===== src/rtl/vdma_arb_pkg.sv =====
// Shared types and helpers for the VDMA write-burst arbiter.
package vdma_arb_pkg;

  typedef enum logic [1:0] {
    IDLE  = 2'd0,
    REQ   = 2'd1,
    BURST = 2'd2,
    DONE  = 2'd3
  } arb_state_e;

  localparam int unsigned LEN_BITS_DEF = 10;

  // Width of a channel index; never narrower than one bit.
  function automatic int unsigned idx_bits(input int unsigned n);
    return (n <= 2) ? 1 : $clog2(n);
  endfunction

endpackage


===== src/rtl/vdma_rr_pick.sv =====
// Combinational next-grant selection: first requester at or after the RR pointer.
// VDMA_ARB_CH0_PRIORITY_EN: channel 0 overrides the rotation whenever it requests.
module vdma_rr_pick
  import vdma_arb_pkg::*;
#(
  parameter int unsigned NUM_CH = 2,
  parameter int unsigned IW     = idx_bits(NUM_CH)
) (
  input  logic [NUM_CH-1:0] req_i,
  input  logic [IW-1:0]     ptr_i,
  output logic [IW-1:0]     idx_o,
  output logic              valid_o
);

  logic [IW:0] cand;

  always_comb begin
    idx_o   = '0;
    valid_o = 1'b0;
    cand    = '0;
    for (int unsigned i = 0; i < NUM_CH; i++) begin
      cand = {1'b0, ptr_i} + (IW+1)'(i);
      if (cand >= (IW+1)'(NUM_CH)) cand = cand - (IW+1)'(NUM_CH);
      if (!valid_o && req_i[cand[IW-1:0]]) begin
        idx_o   = cand[IW-1:0];
        valid_o = 1'b1;
      end
    end
`ifdef VDMA_ARB_CH0_PRIORITY_EN
    if (req_i[0]) begin
      idx_o   = '0;
      valid_o = 1'b1;
    end
`else
`endif
  end

endmodule


===== src/rtl/vdma_wr_burst_arbiter.sv =====
// Round-robin arbiter sharing one DDR write-burst port among NUM_CH FIFO writers.
// Optional VDMA_ARB_CH0_PRIORITY_EN gives channel 0 absolute priority (see vdma_rr_pick).
module vdma_wr_burst_arbiter
  import vdma_arb_pkg::*;
#(
  parameter int unsigned NUM_CH        = 2,
  parameter int unsigned MEM_DATA_BITS = 64,
  parameter int unsigned ADDR_BITS     = 25,
  parameter int unsigned LEN_BITS      = LEN_BITS_DEF
) (
  input  logic                            mem_clk,
  input  logic                            mem_rst_n,
  input  logic [NUM_CH-1:0]               ch_wr_burst_req,
  input  logic [NUM_CH*LEN_BITS-1:0]      ch_wr_burst_len,
  input  logic [NUM_CH*ADDR_BITS-1:0]     ch_wr_burst_addr,
  input  logic [NUM_CH*MEM_DATA_BITS-1:0] ch_wr_burst_data,
  output logic [NUM_CH-1:0]               ch_wr_burst_data_req,
  output logic [NUM_CH-1:0]               ch_wr_burst_finish,
  output logic                            mem_wr_burst_req,
  output logic [LEN_BITS-1:0]             mem_wr_burst_len,
  output logic [ADDR_BITS-1:0]            mem_wr_burst_addr,
  input  logic                            mem_wr_burst_data_req,
  output logic [MEM_DATA_BITS-1:0]        mem_wr_burst_data,
  input  logic                            mem_wr_burst_finish,
  output logic                            arb_busy,
  output logic [NUM_CH-1:0]               arb_grant
);

  localparam int unsigned IW = idx_bits(NUM_CH);

  arb_state_e              state_q;
  logic [IW-1:0]           grant_q, ptr_q, pick_idx;
  logic                    pick_valid;
  logic [LEN_BITS-1:0]     len_q;
  logic [ADDR_BITS-1:0]    addr_q;
  logic [LEN_BITS-1:0]     len_arr  [NUM_CH];
  logic [ADDR_BITS-1:0]    addr_arr [NUM_CH];
  logic [MEM_DATA_BITS-1:0] data_arr [NUM_CH];
  logic                    zero_len, gnt_req, in_xfer;

  always_comb begin
    for (int unsigned i = 0; i < NUM_CH; i++) begin
      len_arr[i]  = ch_wr_burst_len[i*LEN_BITS +: LEN_BITS];
      addr_arr[i] = ch_wr_burst_addr[i*ADDR_BITS +: ADDR_BITS];
      data_arr[i] = ch_wr_burst_data[i*MEM_DATA_BITS +: MEM_DATA_BITS];
    end
  end

  vdma_rr_pick #(
    .NUM_CH (NUM_CH),
    .IW     (IW)
  ) u_pick (
    .req_i   (ch_wr_burst_req),
    .ptr_i   (ptr_q),
    .idx_o   (pick_idx),
    .valid_o (pick_valid)
  );

  assign zero_len = (len_q == '0);
  assign gnt_req  = ch_wr_burst_req[grant_q];
  assign in_xfer  = (state_q == REQ) || (state_q == BURST);

  // Finish wins over data_req in REQ; a dropped request aborts without moving the pointer.
  always_ff @(posedge mem_clk or negedge mem_rst_n) begin
    if (!mem_rst_n) begin
      state_q <= IDLE;
      grant_q <= '0;
      ptr_q   <= '0;
      len_q   <= '0;
      addr_q  <= '0;
    end else begin
      case (state_q)
        IDLE: if (pick_valid) begin
          grant_q <= pick_idx;
          len_q   <= len_arr[pick_idx];
          addr_q  <= addr_arr[pick_idx];
          state_q <= REQ;
        end
        REQ: begin
          if (zero_len || mem_wr_burst_finish) state_q <= DONE;
          else if (mem_wr_burst_data_req)      state_q <= BURST;
          else if (!gnt_req)                   state_q <= IDLE;
        end
        BURST: if (mem_wr_burst_finish) state_q <= DONE;
        DONE: begin
          ptr_q   <= (grant_q == IW'(NUM_CH - 1)) ? '0 : grant_q + IW'(1);
          state_q <= IDLE;
        end
        default: state_q <= IDLE;
      endcase
    end
  end

  always_comb begin
    ch_wr_burst_data_req          = '0;
    ch_wr_burst_finish            = '0;
    arb_grant                     = '0;
    ch_wr_burst_data_req[grant_q] = in_xfer && !zero_len && mem_wr_burst_data_req;
    ch_wr_burst_finish[grant_q]   = (in_xfer && mem_wr_burst_finish) ||
                                    ((state_q == REQ) && zero_len);
    arb_grant[grant_q]            = (state_q != IDLE);
  end

  assign mem_wr_burst_req  = (state_q == REQ) && !zero_len && gnt_req;
  assign mem_wr_burst_len  = len_q;
  assign mem_wr_burst_addr = addr_q;
  // Data mux stays combinational to keep FIFO read latency; forced to zero in reset.
  assign mem_wr_burst_data = mem_rst_n ? data_arr[grant_q] : '0;
  assign arb_busy          = (state_q != IDLE);

endmodule

===== config.mk =====
export PLATFORM = asap7
export DESIGN_NAME = vdma_wr_burst_arbiter
export DESIGN_NICKNAME = d
export VERILOG_FILES = /design/src/rtl/vdma_arb_pkg.sv /design/src/rtl/vdma_rr_pick.sv /design/src/rtl/vdma_wr_burst_arbiter.sv
export SDC_FILE = /design/constraint.sdc
export NUM_CORES = 1
export LEC_CHECK = 0
export BUFFER_PORTS_ARGS = -buffer_cell BUFx2_ASAP7_75t_R
export CORE_MARGIN = 1
export CORE_UTILIZATION = 44
export CORNER = TC
export CTS_BUF_LIST = BUFx8_ASAP7_75t_R
export CTS_CLUSTER_SIZE = 14
export DETAILED_ROUTE_END_ITERATION = 10
export GPL_ROUTABILITY_DRIVEN = 0
export HOLD_SLACK_MARGIN = 3.0
export PLACE_DENSITY_LB_ADDON = 0.2
export SLEW_MARGIN = 10
export SYNTH_ARGS = -nofsm -noshare
export SYNTH_HDL_FRONTEND = slang
export SYNTH_HIERARCHICAL = 1
export SYNTH_MINIMUM_KEEP_SIZE = 0
export SYNTH_SLANG_ARGS = --single-unit

===== constraint.sdc =====
# times in ps, capacitances in fF
create_clock -name mem_clk -period 320 [get_ports mem_clk]
set_clock_uncertainty 5 [all_clocks]
set_input_delay 64 -clock mem_clk [delete_from_list [all_inputs] [get_ports mem_clk]]
set_output_delay 64 -clock mem_clk [all_outputs]
set_load 3 [all_outputs]

===== asap7_excerpts/config.mk =====
# Some lines of asap7/config.mk
# A value set with ?= is a default, which the design's own settings replace.
export DONT_USE_CELLS          = *x1p*_ASAP7* *xp*_ASAP7*
export DONT_USE_CELLS          += SDF* ICG*
export PLACE_DENSITY ?= 0.60
export MIN_ROUTING_LAYER       ?= M2
export MIN_CLK_ROUTING_LAYER   ?= M4
export MAX_ROUTING_LAYER       ?= M7

===== asap7_excerpts/tech.lef =====
# Some lines of asap7/lef/asap7_tech_1x_201209.lef
LAYER M1
  TYPE ROUTING ;
  DIRECTION VERTICAL ;
  PITCH 0.036 ;
  WIDTH 0.018 ;
END M1
LAYER M2
  TYPE ROUTING ;
  DIRECTION HORIZONTAL ;
  WIDTH 0.018 ;
  PITCH 0.045 0.036 ;
END M2
LAYER M3
  TYPE ROUTING ;
  DIRECTION VERTICAL ;
  PITCH 0.036 ;
  WIDTH 0.018 ;
END M3
LAYER M4
  TYPE ROUTING ;
  DIRECTION HORIZONTAL ;
  PITCH 0.048 ;
  WIDTH 0.024 ;
END M4
LAYER M5
  TYPE ROUTING ;
  DIRECTION VERTICAL ;
  PITCH 0.048 ;
  WIDTH 0.024 ;
END M5
LAYER M6
  TYPE ROUTING ;
  DIRECTION HORIZONTAL ;
  PITCH 0.064 ;
  WIDTH 0.032 ;
END M6
LAYER M7
  TYPE ROUTING ;
  DIRECTION VERTICAL ;
  PITCH 0.064 ;
  WIDTH 0.032 ;
  TYPE ROUTING ;
  DIRECTION VERTICAL ;
END M7
# Some lines of asap7/lef/asap7sc7p5t_28_R_1x_220121a.lef
SITE asap7sc7p5t
  CLASS CORE ;
  SIZE 0.054 BY 0.270 ;
END asap7sc7p5t

===== asap7_excerpts/setRC.tcl =====
# Some lines of asap7/setRC.tcl
# Resistance in kohm and capacitance in fF, per um of wire. Final timing uses extracted values instead.
set_layer_rc -layer M2 -resistance 4.62311E-02 -capacitance 1.84542E-01
set_layer_rc -layer M3 -resistance 3.63251E-02 -capacitance 1.53955E-01
set_layer_rc -layer M4 -resistance 2.03083E-02 -capacitance 1.89434E-01
set_layer_rc -layer M5 -resistance 1.93005E-02 -capacitance 1.71593E-01
set_layer_rc -layer M6 -resistance 1.18619E-02 -capacitance 1.76146E-01
set_layer_rc -layer M7 -resistance 1.25311E-02 -capacitance 1.47030E-01
set_wire_rc -signal -resistance 3.23151E-02 -capacitance 1.73323E-01
set_wire_rc -clock -resistance 5.13971E-02 -capacitance 1.44549E-01

===== asap7_excerpts/cells.lib =====
/* An excerpt, not the whole library; the values are those that the flow read. It holds, for a
   selection of cell families, the type with the most instances after synthesis of the first run.
   Some cells of the worst setup path after synthesis of the first run are included. Some of that
   path's arcs have their delay table, with only the index points near the path's slews and loads.
   Of an arc's conditions, only those that set its delay on the path are kept. Further tables are
   examples, with their first few index points only. Units and nominal conditions, the same in each
   file, are given once. Other cells, attributes and tables are omitted. */
/* asap7/lib/NLDM/asap7sc7p5t_AO_RVT_TT_nldm_211120.lib.gz */
library (asap7sc7p5t_AO_RVT_TT_nldm_211120) {
  delay_model : table_lookup;
  capacitive_load_unit (1,ff);
  leakage_power_unit : "1pW";
  time_unit : "1ps";
  voltage_unit : "1V";
  nom_temperature : 25;
  nom_voltage : 0.7;
  operating_conditions (PVT_0P7V_25C) {
    process : 1;
    temperature : 25;
    voltage : 0.7;
  }
  lu_table_template (delay_template_7x7_x1) {
    variable_1 : input_net_transition;
    variable_2 : total_output_net_capacitance;
  }
  cell (AO21x1_ASAP7_75t_R) {
    area : 0.08748;
    leakage_power () {
      value : 121.333;
    }
    pin (Y) {
      direction : output;
      function : "(A1 * A2) + (B)";
      timing () {
        related_pin : "B";
        timing_sense : positive_unate;
        timing_type : combinational;
        when : "(!A1 * A2)";
        cell_fall (delay_template_7x7_x1) {
          index_1 ("5, 10");
          index_2 ("0.72, 1.44, 2.88");
          values ( \
            "20.81, 23.8612, 29.1279", \
            "22.0584, 25.1099, 30.3734" \
          );
        }
      }
    }
    pin (A1) {
      direction : input;
      capacitance : 0.556025;
    }
    pin (A2) {
      direction : input;
      capacitance : 0.57002;
    }
    pin (B) {
      direction : input;
      capacitance : 0.570737;
    }
  }
}
/* asap7/lib/NLDM/asap7sc7p5t_INVBUF_RVT_TT_nldm_220122.lib.gz */
library (asap7sc7p5t_INVBUF_RVT_TT_nldm_211120) {
  lu_table_template (delay_template_7x7_x1) {
    variable_1 : input_net_transition;
    variable_2 : total_output_net_capacitance;
  }
  cell (BUFx2_ASAP7_75t_R) {
    area : 0.0729;
    pin (Y) {
      direction : output;
      function : "A";
      timing () {
        related_pin : "A";
        timing_sense : positive_unate;
        timing_type : combinational;
        cell_fall (delay_template_7x7_x1) {
          index_1 ("10, 20, 40");
          index_2 ("2.88, 5.76");
          values ( \
            "23.2247, 28.4881", \
            "26.8191, 32.0155", \
            "33.4216, 38.7057" \
          );
        }
      }
    }
    pin (A) {
      direction : input;
      capacitance : 0.534279;
    }
  }
  cell (INVx1_ASAP7_75t_R) {
    area : 0.04374;
    leakage_power () {
      value : 51.1588;
    }
    pin (Y) {
      direction : output;
      function : "!A";
    }
    pin (A) {
      direction : input;
      capacitance : 0.619928;
    }
  }
}
/* asap7/lib/NLDM/asap7sc7p5t_OA_RVT_TT_nldm_211120.lib.gz */
library (asap7sc7p5t_OA_RVT_TT_nldm_211120) {
  cell (OA211x2_ASAP7_75t_R) {
    area : 0.11664;
    leakage_power () {
      value : 158.446;
    }
    pin (Y) {
      direction : output;
      function : "(A1 * B * C) + (A2 * B * C)";
    }
    pin (A1) {
      direction : input;
      capacitance : 0.488092;
    }
    pin (A2) {
      direction : input;
      capacitance : 0.516908;
    }
    pin (B) {
      direction : input;
      capacitance : 0.393812;
    }
    pin (C) {
      direction : input;
      capacitance : 0.404454;
    }
  }
}
/* asap7/lib/NLDM/asap7sc7p5t_SEQ_RVT_TT_nldm_220123.lib */
library (asap7sc7p5t_SEQ_RVT_TT_nldm_220123) {
  lu_table_template (delay_template_7x7) {
    variable_1 : input_net_transition;
    variable_2 : total_output_net_capacitance;
  }
  power_lut_template (passive_power_template_7x1) {
    variable_1 : input_transition_time;
  }
  cell (DFFASRHQNx1_ASAP7_75t_R) {
    area : 0.37908;
    leakage_power () {
      value : 288.555;
    }
    pin (QN) {
      direction : output;
      function : "IQN";
      timing () {
        related_pin : "CLK";
        timing_sense : non_unate;
        timing_type : rising_edge;
        cell_fall (delay_template_7x7) {
          index_1 ("5, 10");
          index_2 ("2.88, 5.76, 11.52");
          values ( \
            "67.2161, 80.6453, 102.26", \
            "68.9454, 82.3745, 103.994" \
          );
        }
      }
    }
    pin (CLK) {
      direction : input;
      capacitance : 0.462899;
      internal_power () {
        when : "(!D * !RESETN * !SETN * !QN)";
        rise_power (passive_power_template_7x1) {
          index_1 ("5, 10, 20");
          values ( \
            "0.267014, 0.264108, 0.259228" \
          );
        }
      }
    }
    pin (D) {
      direction : input;
      capacitance : 0.561679;
    }
    pin (RESETN) {
      direction : input;
      capacitance : 0.73979;
    }
    pin (SETN) {
      direction : input;
      capacitance : 1.07945;
    }
    ff (IQN,IQNN) {
      clear : "!SETN";
      clocked_on : "CLK";
      next_state : "!D";
      preset : "!RESETN";
    }
  }
}
/* asap7/lib/NLDM/asap7sc7p5t_SIMPLE_RVT_TT_nldm_211120.lib.gz */
library (asap7sc7p5t_SIMPLE_RVT_TT_nldm_211120) {
  lu_table_template (delay_template_7x7_x1) {
    variable_1 : input_net_transition;
    variable_2 : total_output_net_capacitance;
  }
  power_lut_template (power_template_7x7_x1) {
    variable_1 : input_transition_time;
    variable_2 : total_output_net_capacitance;
  }
  cell (AND2x2_ASAP7_75t_R) {
    area : 0.08748;
    leakage_power () {
      value : 149.786;
    }
    pin (Y) {
      direction : output;
      function : "(A * B)";
      timing () {
        related_pin : "A";
        timing_sense : positive_unate;
        timing_type : combinational;
        cell_fall (delay_template_7x7_x1) {
          index_1 ("20, 40");
          index_2 ("1.44, 2.88");
          values ( \
            "25.4196, 28.5315", \
            "32.0602, 35.2617" \
          );
        }
      }
      internal_power () {
        related_pin : "B";
        rise_power (power_template_7x7_x1) {
          index_1 ("5, 10, 20");
          index_2 ("1.44, 2.88, 5.76");
          values ( \
            "0.175097, 0.183024, 0.191141", \
            "0.171715, 0.179555, 0.187858", \
            "0.165623, 0.170173, 0.177414" \
          );
        }
      }
    }
    pin (A) {
      direction : input;
      capacitance : 0.483326;
    }
    pin (B) {
      direction : input;
      capacitance : 0.526322;
    }
  }
}

# The excerpt's cells in the synthesized netlist of the first run
# synth_cell_usage
cell	n	total_area_um2
AND2x2	134	11.722
INVx1	76	3.324
AO21x1	68	5.949
DFFASRHQNx1	39	14.784
OA211x2	35	4.082
BUFx2	21	1.531
types not in the excerpt (20)	114	12.670
total	487	54.063

# Slew, load and delay along the worst setup path after synthesis of the first run
# No wires, ideal clock.
# synth_path_start
path_kind	register -> output
launch_clock_arrival_ps	0.0
# synth_arcs
cell	arc	edges	input_slew_ps	fanout	load_cap_fF	cell_delay_ps
DFFASRHQNx1	CLK to QN	rise to fall	0.0	7	4.43	72.7
BUFx3	A to Y	fall to fall	48.0	10	4.92	35.1
BUFx2	A to Y	fall to fall	16.9	10	4.70	29.0
AND2x2	A to Y	fall to fall	20.3	1	0.57	23.6
AO21x1	B to Y	fall to fall	7.3	1	0.53	20.6
AND2x2	B to Y	fall to fall	8.8	1	3.00	23.6
# synth_capture
arrival_ps	204.6
t_required_ps	251.0
path_slack_ps	46.4

==> results.md, run 1 <==
- Top cells by count, synth: AND2x2 (134), INVx1 (76), AO21x1 (68)
- Static leakage: 78.1 nW
- Register area: 14.8 um2
- Synth Register Bits: 39
- Reg2reg start: state_q[0]
- HPWL after DPL: 1.41 mm
- H-tree level count: 2
- Yosys warns: 33
- Main synth FF type: DFFASRHQNx1
- Post-Syn Area per Cell: 0.111 um2
- Asr flop ratio synth: 1.00
- Row cnt: 40
- Root buffer cell: BUFx8
- Layout Area Growth over Synthesis: 58.7%
- Reg2reg setup slack: 63 ps
- Synth area leaders: DFFASRHQNx1 (27%), AND2x2 (22%), AO21x1 (11%)
- Slew of the pin with the lowest slew margin: 116 ps
- Final layout net count: 1,036
- Clock buffer depth: 2
- Layout fillers: 620
- Die Ht: 13.1 um
- Dpl cells: 889
- Synth unique cells: 26
- Shortest period the worst path allows: 324 ps
- Hold path start: ch_wr_burst_addr[17]
- Worst VDD drop: 10,200 uV
- Failing checks: setup timing
- Setup CP Type: reg -> out
- Crit-path max cell delay: 60 ps
- Routed wire per std cell: 1.95 um
- CP dominant cell by count: OA21x2
- GR Util All Layers: 0.117
- Hold buffers post-CTS: 0
- Power per cell area: 17,300 mW/mm2
- Vias: 5,555
- Largest net degree at the start of global routing: 66
- DRT M2 WL: 521 um
- Worst EP required: 251 ps
- Yosys top cell by area: DFFASRHQNx1
- Vias in the first global route: 5,366
- Clock Latency Late Sink: 48 ps
- Critical Path AT: 255 ps
- Final ANT Viol Nets: 0
- Worst Hold End: mem_wr_burst_addr[17]
- Max-cap violations: 0
- Final setup viols: 20
- Slew margin rel.: 0.637
- Hold Crit Class: in -> reg
- Critical Path Sink Type: output pin
- CTS tree: built
- Reg-to-Reg End: mem_wr_burst_addr[13]
- Ant. Diodes: 0
- RSZ-0062 raised after global routing: yes
- Hold Path Depth: 4
- Pre-antenna DRT Iters: 2
- Max Slew Vio Count: 0
- Top layer in use: M5
- Initial Utilization: 0.454
- CORE AREA: 119 um2
- Fin crit share: 1.01
- TritonCTS Buffers: 5
- Count leader, synth: AND2x2
- Non-Filler Instances: 913
- Fmax: 3090 MHz
- Worst-path fanout max: 4
- Total routed wirelength: 1.78 mm
- Vias per inst: 6.08
- Clock sinks: 39
- Hold Fails Final Rpt: 0
- GR Overflow Total: 0
- Post-layout util: 0.721
- Cell count after synthesis: 487
- Status: finished, violations left
- Post-synthesis sequential area ratio: 0.273
- Nature of the critical path startpoint: register
- Syn Std Cell Area: 54.1 um2
- Worst Reg2Reg Path Length in Cells: 4
- Crit path cell chain: AND4x1 -> AND4x2 -> OA21x2 -> OA21x2 -> BUFx6f
- Share of cells above drive strength 1: 0.634
- Yosys top cell area share: 0.273
- Final WS setup: -3.93 ps
- CP max-delay cell: DFFASRHQNx1
- Die X-Extent: 13.1 um
- DRC: 0
- I/O Pins: 311
- M3 wire length: 799 um
- Multi-input logic area: 31.7 um2
- Clk slew on worst S/H paths: 16 ps
- Die area: 171 um2
- First-pass GRT wire length: 2.56 mm
- Initial DRC count: 88
- M4 WL post-DR: 322 um
- IO buf count: 310
flip-flops by register name, indices dropped and copies added, names as in the netlist:
signal             cells
state_q                2
mem_wr_burst_addr     25
ptr_q                  1
mem_wr_burst_len      10
grant_q                1
metrics by stage:
| stage | total power, W | setup slack [ps] | hold WS [ps] | setup TNS [ps] | cell area [um2] |
|---|---|---|---|---|---|
| 2_1_floorplan | 0.00104 | 46.4 | 37.8 | 0 | 55.7 |
| 3_3_place_gp | 0.00121 | 28.7 | 52.8 | 0 | 77.8 |
| 3_5_place_dp | 0.00122 | 24.0 | 53.0 | 0 | 77.8 |
| 4_1_cts | 0.00139 | -8.44 | 48.5 | -243 | 80.6 |
| 5_1_grt | 0.00155 | -12.4 | 48.6 | -391 | 85.8 |
| 6_report | 0.00149 | -3.93 | 48.4 | -33.9 | 85.8 |
placed cells by master, fill, tap and decap left out:
cell type / netlist / final
BUFx2: 21 / 248
AND2x2: 134 / 134
INVx1: 76 / 76
AO21x1: 68 / 68
BUFx6f: 5 / 63
DFFASRHQNx1: 39 / 39
TIEHIx1: 1 / 39
NAND2x1: 35 / 35
OA211x2: 35 / 35
AOI21x1: 35 / 35
BUFx3: 6 / 21
BUFx8: 0 / 6
NOR2x1: 5 / 5
OA21x2: 5 / 5
BUFx12f: 5 / 5
AND3x1: 3 / 3
OR3x1: 3 / 3
AND4x1: 2 / 2
INVx4: 0 / 1
NAND2x2: 1 / 1
AND4x2: 1 / 1
XNOR2x2: 1 / 1
OR2x6: 1 / 1
AND3x4: 1 / 1
AO221x2: 1 / 1
INVx2: 1 / 1
INVx3: 0 / 1
BUFx16f: 0 / 1
OR2x4: 1 / 1
what timing repair did:
| action | CTS | global route |
|---|---|---|
| pin swaps | 3 | 13 |
| endpoints found under the setup margin | 69 | 69 |
| setup buffers | 10 | 2 |
| gates cloned | 2 | 2 |
| gates resized for setup | 18 | 128 |
area by class of cell:
class	instances	share of cell area
inverters	77	0.0398
tie cells	39	0.0199
repair buffers	338	0.358
well taps	80	0.0272
multi-input cells	332	0.369
clock inverters	2	0.00153
clock buffers	6	0.0122
flip-flops and latches	39	0.172
routing by layer:
| metal | vias up | global-route usage |
|---|---|---|
| M5 | 0 | 0.0477 |
| M3 | 486 | 0.230 |
| M4 | 155 | 0.0713 |
| M2 | 2725 | 0.225 |
| M6 | 0 | 0 |
| M7 | - | 0 |
| M1 | 2189 | - |
logic make-up after synthesis:
group	after synthesis	share of synthesized area
and+or+nand+nor	187	0.309
DFF	39	0.273
AOI/OAI and AO/OA	144	0.273
xor gates and xnor gates	1	0.00297
other	1	0.000809
buffers and inverters	115	0.140
power breakdown:
part	switching (W)	internal, W	total (W)
clock network	0.0000503	0.0000656	0.000116
registers	0.0000568	0.000260	0.000317
logic	0.000491	0.000564	0.00106
how the worst max path moves through the flow:
| stage | startpoint | to | cells after the start |
|---|---|---|---|
| 6_report | mem_wr_burst_len[7] | ch_wr_burst_finish[0] | 5 |
| 5_1_grt | mem_wr_burst_len[7] | ch_wr_burst_finish[1] | 5 |
| 3_3_place_gp | grant_q | mem_wr_burst_data[54] | 5 |
| 3_5_place_dp | grant_q | mem_wr_burst_data[2] | 5 |
| 2_1_floorplan | grant_q | mem_wr_burst_data[33] | 5 |
| 4_1_cts | mem_wr_burst_len[7] | ch_wr_burst_finish[0] | 5 |
critical path: cells and delay by family, from the launching register on:
| family | cells | cell delay (ps) |
|---|---|---|
| and+or+nand+nor | 2 | 77 |
| buffers and inverters | 1 | 17 |
| DFF | 1 | 60 |
| AOI/OAI and AO/OA | 2 | 52 |
No activity file was read; power rests on OpenSTA's default activity.
==> inputs of run 2 (changes only) <==
Settings changed: PLACE_DENSITY from default to 0.86, PLACE_DENSITY_LB_ADDON 0.2 to default.
==> run 2 against run 1 <==
  * Register-to-register slack gained 2 ps
  * The flow still finishes with violations (setup timing)
  * First-iteration DRC count shrank 32%
  * Combinational power shrank 9.6%
  * Via count grew 0.81%
  * Routed wire length grew 3.4%
  * Clock-buffer cell count shrank 1
  * Hold slack lost 0.85 ps
==> results.md, run 2 (same netlist as run 1, synthesis figures left out) <==
- Status: finished, violations left
- Failing checks: setup timing
- Max reg flops: 25 (unchanged)
- IO buf count: 310 (unchanged)
- Final setup viols: 39 (+95%)
- CP max-delay cell: DFFASRHQNx1
- Max-cap violations: 0 (unchanged)
- Final ANT Viol Nets: 0 (unchanged)
- Sw frac: 0.424 (+0.0220)
- TNS Setup: -57.3 ps (-23.4 ps)
- Power Total: 0.00139 W (-6.6%)
- P_sw: 0.000589 W (-1.5%)
- Ant. Diodes: 0 (unchanged)
- Die area: 171 um2 (unchanged)
- Non-Filler Instances: 911 (-0.22%)
- Sequential Power Share: 0.229 (+0.016)
- Total routed wirelength: 1.84 mm (+3.4%)
- Vias per inst: 6.15 (+1.0%)
- GR Overflow Total: 0 (unchanged)
- RSZ-0062 raised after global routing: yes
- Clock Latency Late Sink: 48 ps (about the same)
- Slew margin rel.: 0.735 (+0.0982)
- Final WS setup: -4.26 ps (-0.325 ps)
- DRC: 0 (unchanged)
- Initial Utilization: 0.454 (unchanged)
- Hold Fails Final Rpt: 0 (unchanged)
- Pint: 0.000801 W (-10%)
- Initial DRC count: 60 (-32%)
- Final layout net count: 1,034 (-0.19%)
- Critical Path Sink Type: output pin
- Die Ht: 13.1 um (unchanged)
- Pre-antenna DRT Iters: 3 (+1)
- Setup CP Type: reg -> out
- Row cnt: 40 (unchanged)
- Worst-path fanout max: 42 (+38)
- TritonCTS Buffers: 5 (unchanged)
- Critical Path AT: 255 ps (about the same)
- Routed wire per std cell: 2.02 um (+3.6%)
- Most common cell after layout, fill and taps aside: BUFx2
- CTS tree: built
- M4 GRT Util: 0.0758 (+0.00450)
- Vias in the first global route: 5,357 (-0.17%)
- Clock group share of total power: 0.082 (+0.004)
- Slew of the pin with the lowest slew margin: 84.9 ps (-31.4 ps)
- Fmax: 3080 MHz (-0.10%)
- Shortest period the worst path allows: 324 ps (+0.325 ps)
- Dpl cells: 889 (unchanged)
- Most frequent cells in the layout: BUFx2 (305), AND2x2 (134), INVx1 (75)
- Fin Hold WS: 47.6 ps (-0.852 ps)
- Clock buffer depth: 2 (unchanged)
- Hold Crit Class: in -> async
- Layout Area Growth over Synthesis: 49.5%
- GR Util All Layers: 0.126 (+0.00892)
- Crit path cell chain: BUFx6f -> INVx2 -> BUFx10 -> AO21x1 -> AND2x2 -> BUFx2
- Clock sinks: 39 (unchanged)
- H-tree level count: 2 (unchanged)
- Crit-path max cell delay: 60 ps (about the same)
- Root buffer cell: BUFx8
- Power per cell area: 17,200 mW/mm2 (-0.88%)
- Grt M2 use: 0.240 (+0.0142)
- M3 Usage GRT: 0.262 (+0.0318)
- Worst EP required: 251 ps (about the same)
- Share of cells above drive strength 1: 0.634 (about the same)
- Combinational power share: 0.689 (-0.020)
- Vias: 5,600 (+0.81%)
- I/O Pins: 311 (unchanged)
- HPWL after DPL: 1.56 mm (+10%)
- Max Slew Vio Count: 0 (unchanged)
- Post-layout util: 0.679 (-0.0418)
- First-pass GRT wire length: 2.71 mm (+5.6%)
- Static leakage: 66.7 nW (-15%)
- Nature of the critical path startpoint: register
- Worst VDD drop: 7890 uV (-22%)
- Largest net degree at the start of global routing: 47 (-29%)
- Clk slew on worst S/H paths: 17 ps (about the same)
- Hold buffers post-CTS: 0 (unchanged)
- Die X-Extent: 13.1 um (unchanged)
- Fin crit share: 1.01 (+0.00102)
- CORE AREA: 119 um2 (unchanged)
- Most Used Layer, Global Route: M3
==> run 2: final cells by class <==
| type | instances | area [um2] |
|---|---|---|
| Timing Repair Buffer | 336 | 25.8 |
| Tap cell | 80 | 2.33 |
| Inverter | 77 | 3.40 |
| Clock inverter | 3 | 0.292 |
| Tie cell | 39 | 1.71 |
| Fill cell | 643 | 38.1 |
| Sequential cell | 39 | 14.8 |
| Clock buffer | 5 | 0.875 |
| Multi-Input combinational cell | 332 | 31.7 |
==> run 2: per-layer routing <==
layer | wire (um) | part of all wire
M7 | 0 | 0
M6 | 0 | 0
M5 | 120 | 0.065
M4 | 347 | 0.19
M3 | 847 | 0.46
M2 | 520 | 0.28
==> run 2: power by group through the flow <==
stage	combinational, W	clock, W	sequential [W]
2_1_floorplan	0.000725	0	0.000319
3_3_place_gp	0.000879	0	0.000329
3_5_place_dp	0.000891	0	0.000330
4_1_cts	0.000954	0.000116	0.000318
5_1_grt	0.000998	0.000120	0.000323
6_report	0.000958	0.000114	0.000318
==> run 2: stage by stage <==
step	instance area, um2	setup slack (ps)
floorplan	55.7	46.4
global placement	77.7	32.3
detailed placement	77.7	28.6
CTS	80.5	-2.13
global route	80.8	-11.4
finish	80.8	-4.26
==> run 2: worst paths after layout <==
kind	endpoint	from	slack [ps]	cells past startpoint
worst max register to register	mem_wr_burst_addr[17]	state_q[0]	65	4
worst min register to register	mem_wr_burst_addr[7]	mem_wr_burst_addr[7]	53	1
min in group mem_clk	mem_wr_burst_addr[24]	ch_wr_burst_addr[24]	48	4
worst min-delay path	mem_wr_burst_addr[11]	mem_rst_n	48	2
worst max-delay path	mem_wr_burst_data[58]	grant_q	-4	6
max in group asynchronous	mem_wr_burst_addr[9]	mem_rst_n	180	3
==> run 2: what timing repair did <==
item / CTS / global route
setup buffers: 10 / 2
setup endpoints to repair: 69 / 59
pin swaps: 2 / 3
cloned: 2 / 0
gates resized for setup: 20 / 4
==> run 2: critical path: cells and delay by family, from the launching register on <==
family | cells | cell delay [ps]
compound gates | 1 | 23
buf+inv | 4 | 98
flops | 1 | 60
simple gates | 1 | 19
==> inputs of run 3 (changes only) <==
Settings changed: PLACE_DENSITY 0.86 to 0.88, SLEW_MARGIN 10 to default.
==> run 3 against run 2 <==
  * The flow still finishes with violations (setup timing)
  * Non-clock buffer count up 10
  * Sequential share of layout area shrank 1.7 points
  * Final area grew 10%
  * Worst setup slack worse by 14 ps
  * Critical endpoint is now mem_wr_burst_data[32]
  * Global-route usage up 1.5 points
  * Largest power group unchanged
  * First-iteration DRC count up 42%
  * Utilization grew 7.1 points
  * Largest cell class unchanged
  * Hold slack got worse by 32 ps
==> results.md, run 3 (same netlist as run 1, synthesis figures left out) <==
- Status: finished, violations left
- Failing checks: setup timing
- I/O Pins: 311 (unchanged)
- Worst EP required: 251 ps (about the same)
- Initial Utilization: 0.454 (unchanged)
- GR Util All Layers: 0.141 (+0.0150)
- Worst VDD drop: 10,600 uV (+34%)
- RSZ-0062 raised after global routing: yes
- Fin crit share: 1.06 (+0.0441)
- M3 wire length: 994 um (+17%)
- Layout fillers: 514 (-20%)
- Die Ht: 13.1 um (unchanged)
- TNS Setup: -673 ps (-616 ps)
- DRT M2 WL: 612 um (+18%)
- Bufs and invs on worst path: 3 (-1)
- Shortest period the worst path allows: 338 ps (+14.1 ps)
- CP Capture Point: mem_wr_burst_data[32]
- Worst-path fanout max: 5 (-88%)
- Fmax: 2960 MHz (-4.2%)
- Initial DRC count: 85 (+42%)
- Die X-Extent: 13.1 um (unchanged)
- Dpl cells: 888 (-0.11%)
- Nature of the critical path startpoint: register
- Reg2reg start: ptr_q
- Clock sinks: 39 (unchanged)
- HPWL after DPL: 1.44 mm (-7.4%)
- CP dominant cell by count: BUFx6f
- Share of cells above drive strength 1: 0.636 (+0.00197)
- Ant. Diodes: 0 (unchanged)
- Total routed wirelength: 2.16 mm (+18%)
- Most common cell after layout, fill and taps aside: BUFx2
- Reg-to-Reg End: mem_wr_burst_len[9]
- Root buffer cell: BUFx8
- CP max-delay cell: DFFASRHQNx1
- Crit path launch: grant_q
- Pre-antenna DRT Iters: 3 (unchanged)
- Row cnt: 40 (unchanged)
- Final setup viols: 64 (+64%)
- Hold Fails Final Rpt: 0 (unchanged)
- Setup CP Type: reg -> out
- Non-Filler Instances: 921 (+1.1%)
- GR Overflow Total: 0 (unchanged)
- Slew margin rel.: 0.683 (-0.0522)
- Clock buffer depth: 2 (unchanged)
- Vias per inst: 6.46 (+5.1%)
- Die area: 171 um2 (unchanged)
- Routed wire per std cell: 2.35 um (+16%)
- Power per cell area: 17,900 mW/mm2 (+3.8%)
- Max-cap violations: 0 (unchanged)
- Critical Path Sink Type: output pin
- Max Slew Vio Count: 0 (unchanged)
- CORE AREA: 119 um2 (unchanged)
- Slew of the pin with the lowest slew margin: 102 ps (+16.7 ps)
- Reg2reg setup slack: 68 ps (+3 ps)
- CP delay by family, top: buffers and inverters
- Static leakage: 83.8 nW (+26%)
- First-pass GRT wire length: 2.98 mm (+10%)
- Final WS setup: -18.4 ps (-14.1 ps)
- Critical path depth in cells: 6 (unchanged)
- TritonCTS Buffers: 5 (unchanged)
- Crit path cell chain: BUFx6f -> BUFx6f -> AND2x2 -> AO21x1 -> AND2x2 -> BUFx6f
- H-tree level count: 2 (unchanged)
- Critical Path AT: 269 ps (+14 ps)
- Clk slew on worst S/H paths: 17 ps (about the same)
- IO buf count: 310 (unchanged)
- Layout Area Growth over Synthesis: 65.1%
- Crit-path max cell delay: 74 ps (+14 ps)
- Final ANT Viol Nets: 0 (unchanged)
- Max reg flops: 25 (unchanged)
- DRC: 0 (unchanged)
- CTS tree: built
- Most frequent cells in the layout: BUFx2 (239), AND2x2 (108), INVx1 (77)
- Vias in the first global route: 5,600 (+4.5%)
- Clock Latency Late Sink: 48 ps (about the same)
- Hold Crit Class: in -> async
- Largest net degree at the start of global routing: 39 (-17%)
- Final layout net count: 1,044 (+0.97%)
- Worst Reg2Reg Path Length in Cells: 6 (+2)
- M4 WL post-DR: 401 um (+16%)
- Vias: 5,948 (+6.2%)
-- run 3: cell types whose count changed in the layout (fill, tap and decap cells not counted), sizes merged --
cell | before | now
BUF | 341 | 351
-- run 3: worst min-delay path by stage --
stage                                      from                     to  slack [ps]  depth (start not counted)
final                                 mem_rst_n                grant_q          16                          1
after floorplan                       mem_rst_n                grant_q          38                          0
after detailed placement  mem_wr_burst_addr[11]  mem_wr_burst_addr[11]          53                          1
after CTS                             mem_rst_n                grant_q          16                          1
after global placement     mem_wr_burst_addr[9]   mem_wr_burst_addr[9]          52                          1
after global routing                  mem_rst_n                grant_q          14                          1
-- run 3: final cells by class --
type	count	area, um2	share of cell area
Clock buffer	5	0.875	0.00980
Inverter	77	3.43	0.0384
Tap cell	80	2.33	0.0261
Clock inverter	3	0.190	0.00212
Multi-Input combinational cell	332	33.2	0.372
Tie cell	39	1.71	0.0191
Timing Repair Buffer	346	32.8	0.367
Sequential cell	39	14.8	0.166
-- run 3: metrics by stage --
step                      cell area [um2]  power, W  utilization  hold slack (ps)  worst slack [ps]
after floorplan                      55.7   0.00104            -             37.8              46.4
after detailed placement             77.8   0.00122        0.654             52.9              33.6
final                                89.2   0.00159        0.750             15.8             -18.4
after CTS                            87.8   0.00155        0.738             15.9             -6.40
after global routing                 89.2   0.00164        0.750             14.5             -21.3
after global placement               77.8   0.00121        0.654             52.2              34.2
-- run 3: what timing repair did --
| action | CTS | global route |
|---|---|---|
| setup endpoints to repair | 68 | 70 |
| gates cloned | 9 | 2 |
| pin swaps | 14 | 16 |
| setup buffers | 14 | 0 |
| hold buffers | 0 | 0 |
| resized for setup | 177 | 27 |
-- run 3: report_power, final --
| part | switching, W | internal [W] |
|---|---|---|
| clock network | 0.0000516 | 0.0000561 |
| registers | 0.0000577 | 0.000260 |
| logic | 0.000541 | 0.000626 |
| total | 0.000651 | 0.000942 |
-- run 3: worst register-to-register path, stage by stage (launching register included) --
cell and delay, ps:
DFFASRHQNx1 56, INVx1 15, OA21x2 39, BUFx6f 44
NAND2x1 21, OA211x2 40, AOI21x1 14
-- run 3: routing by layer --
metal / global-route usage / share of wire / vias to the layer above
M1: - / - / 2205
M5: 0.0457 / 0.070 / 2
M4: 0.0886 / 0.19 / 152
M7: 0 / 0 / -
M2: 0.268 / 0.28 / 2984
M6: 0 / 0 / 0
M3: 0.288 / 0.46 / 605
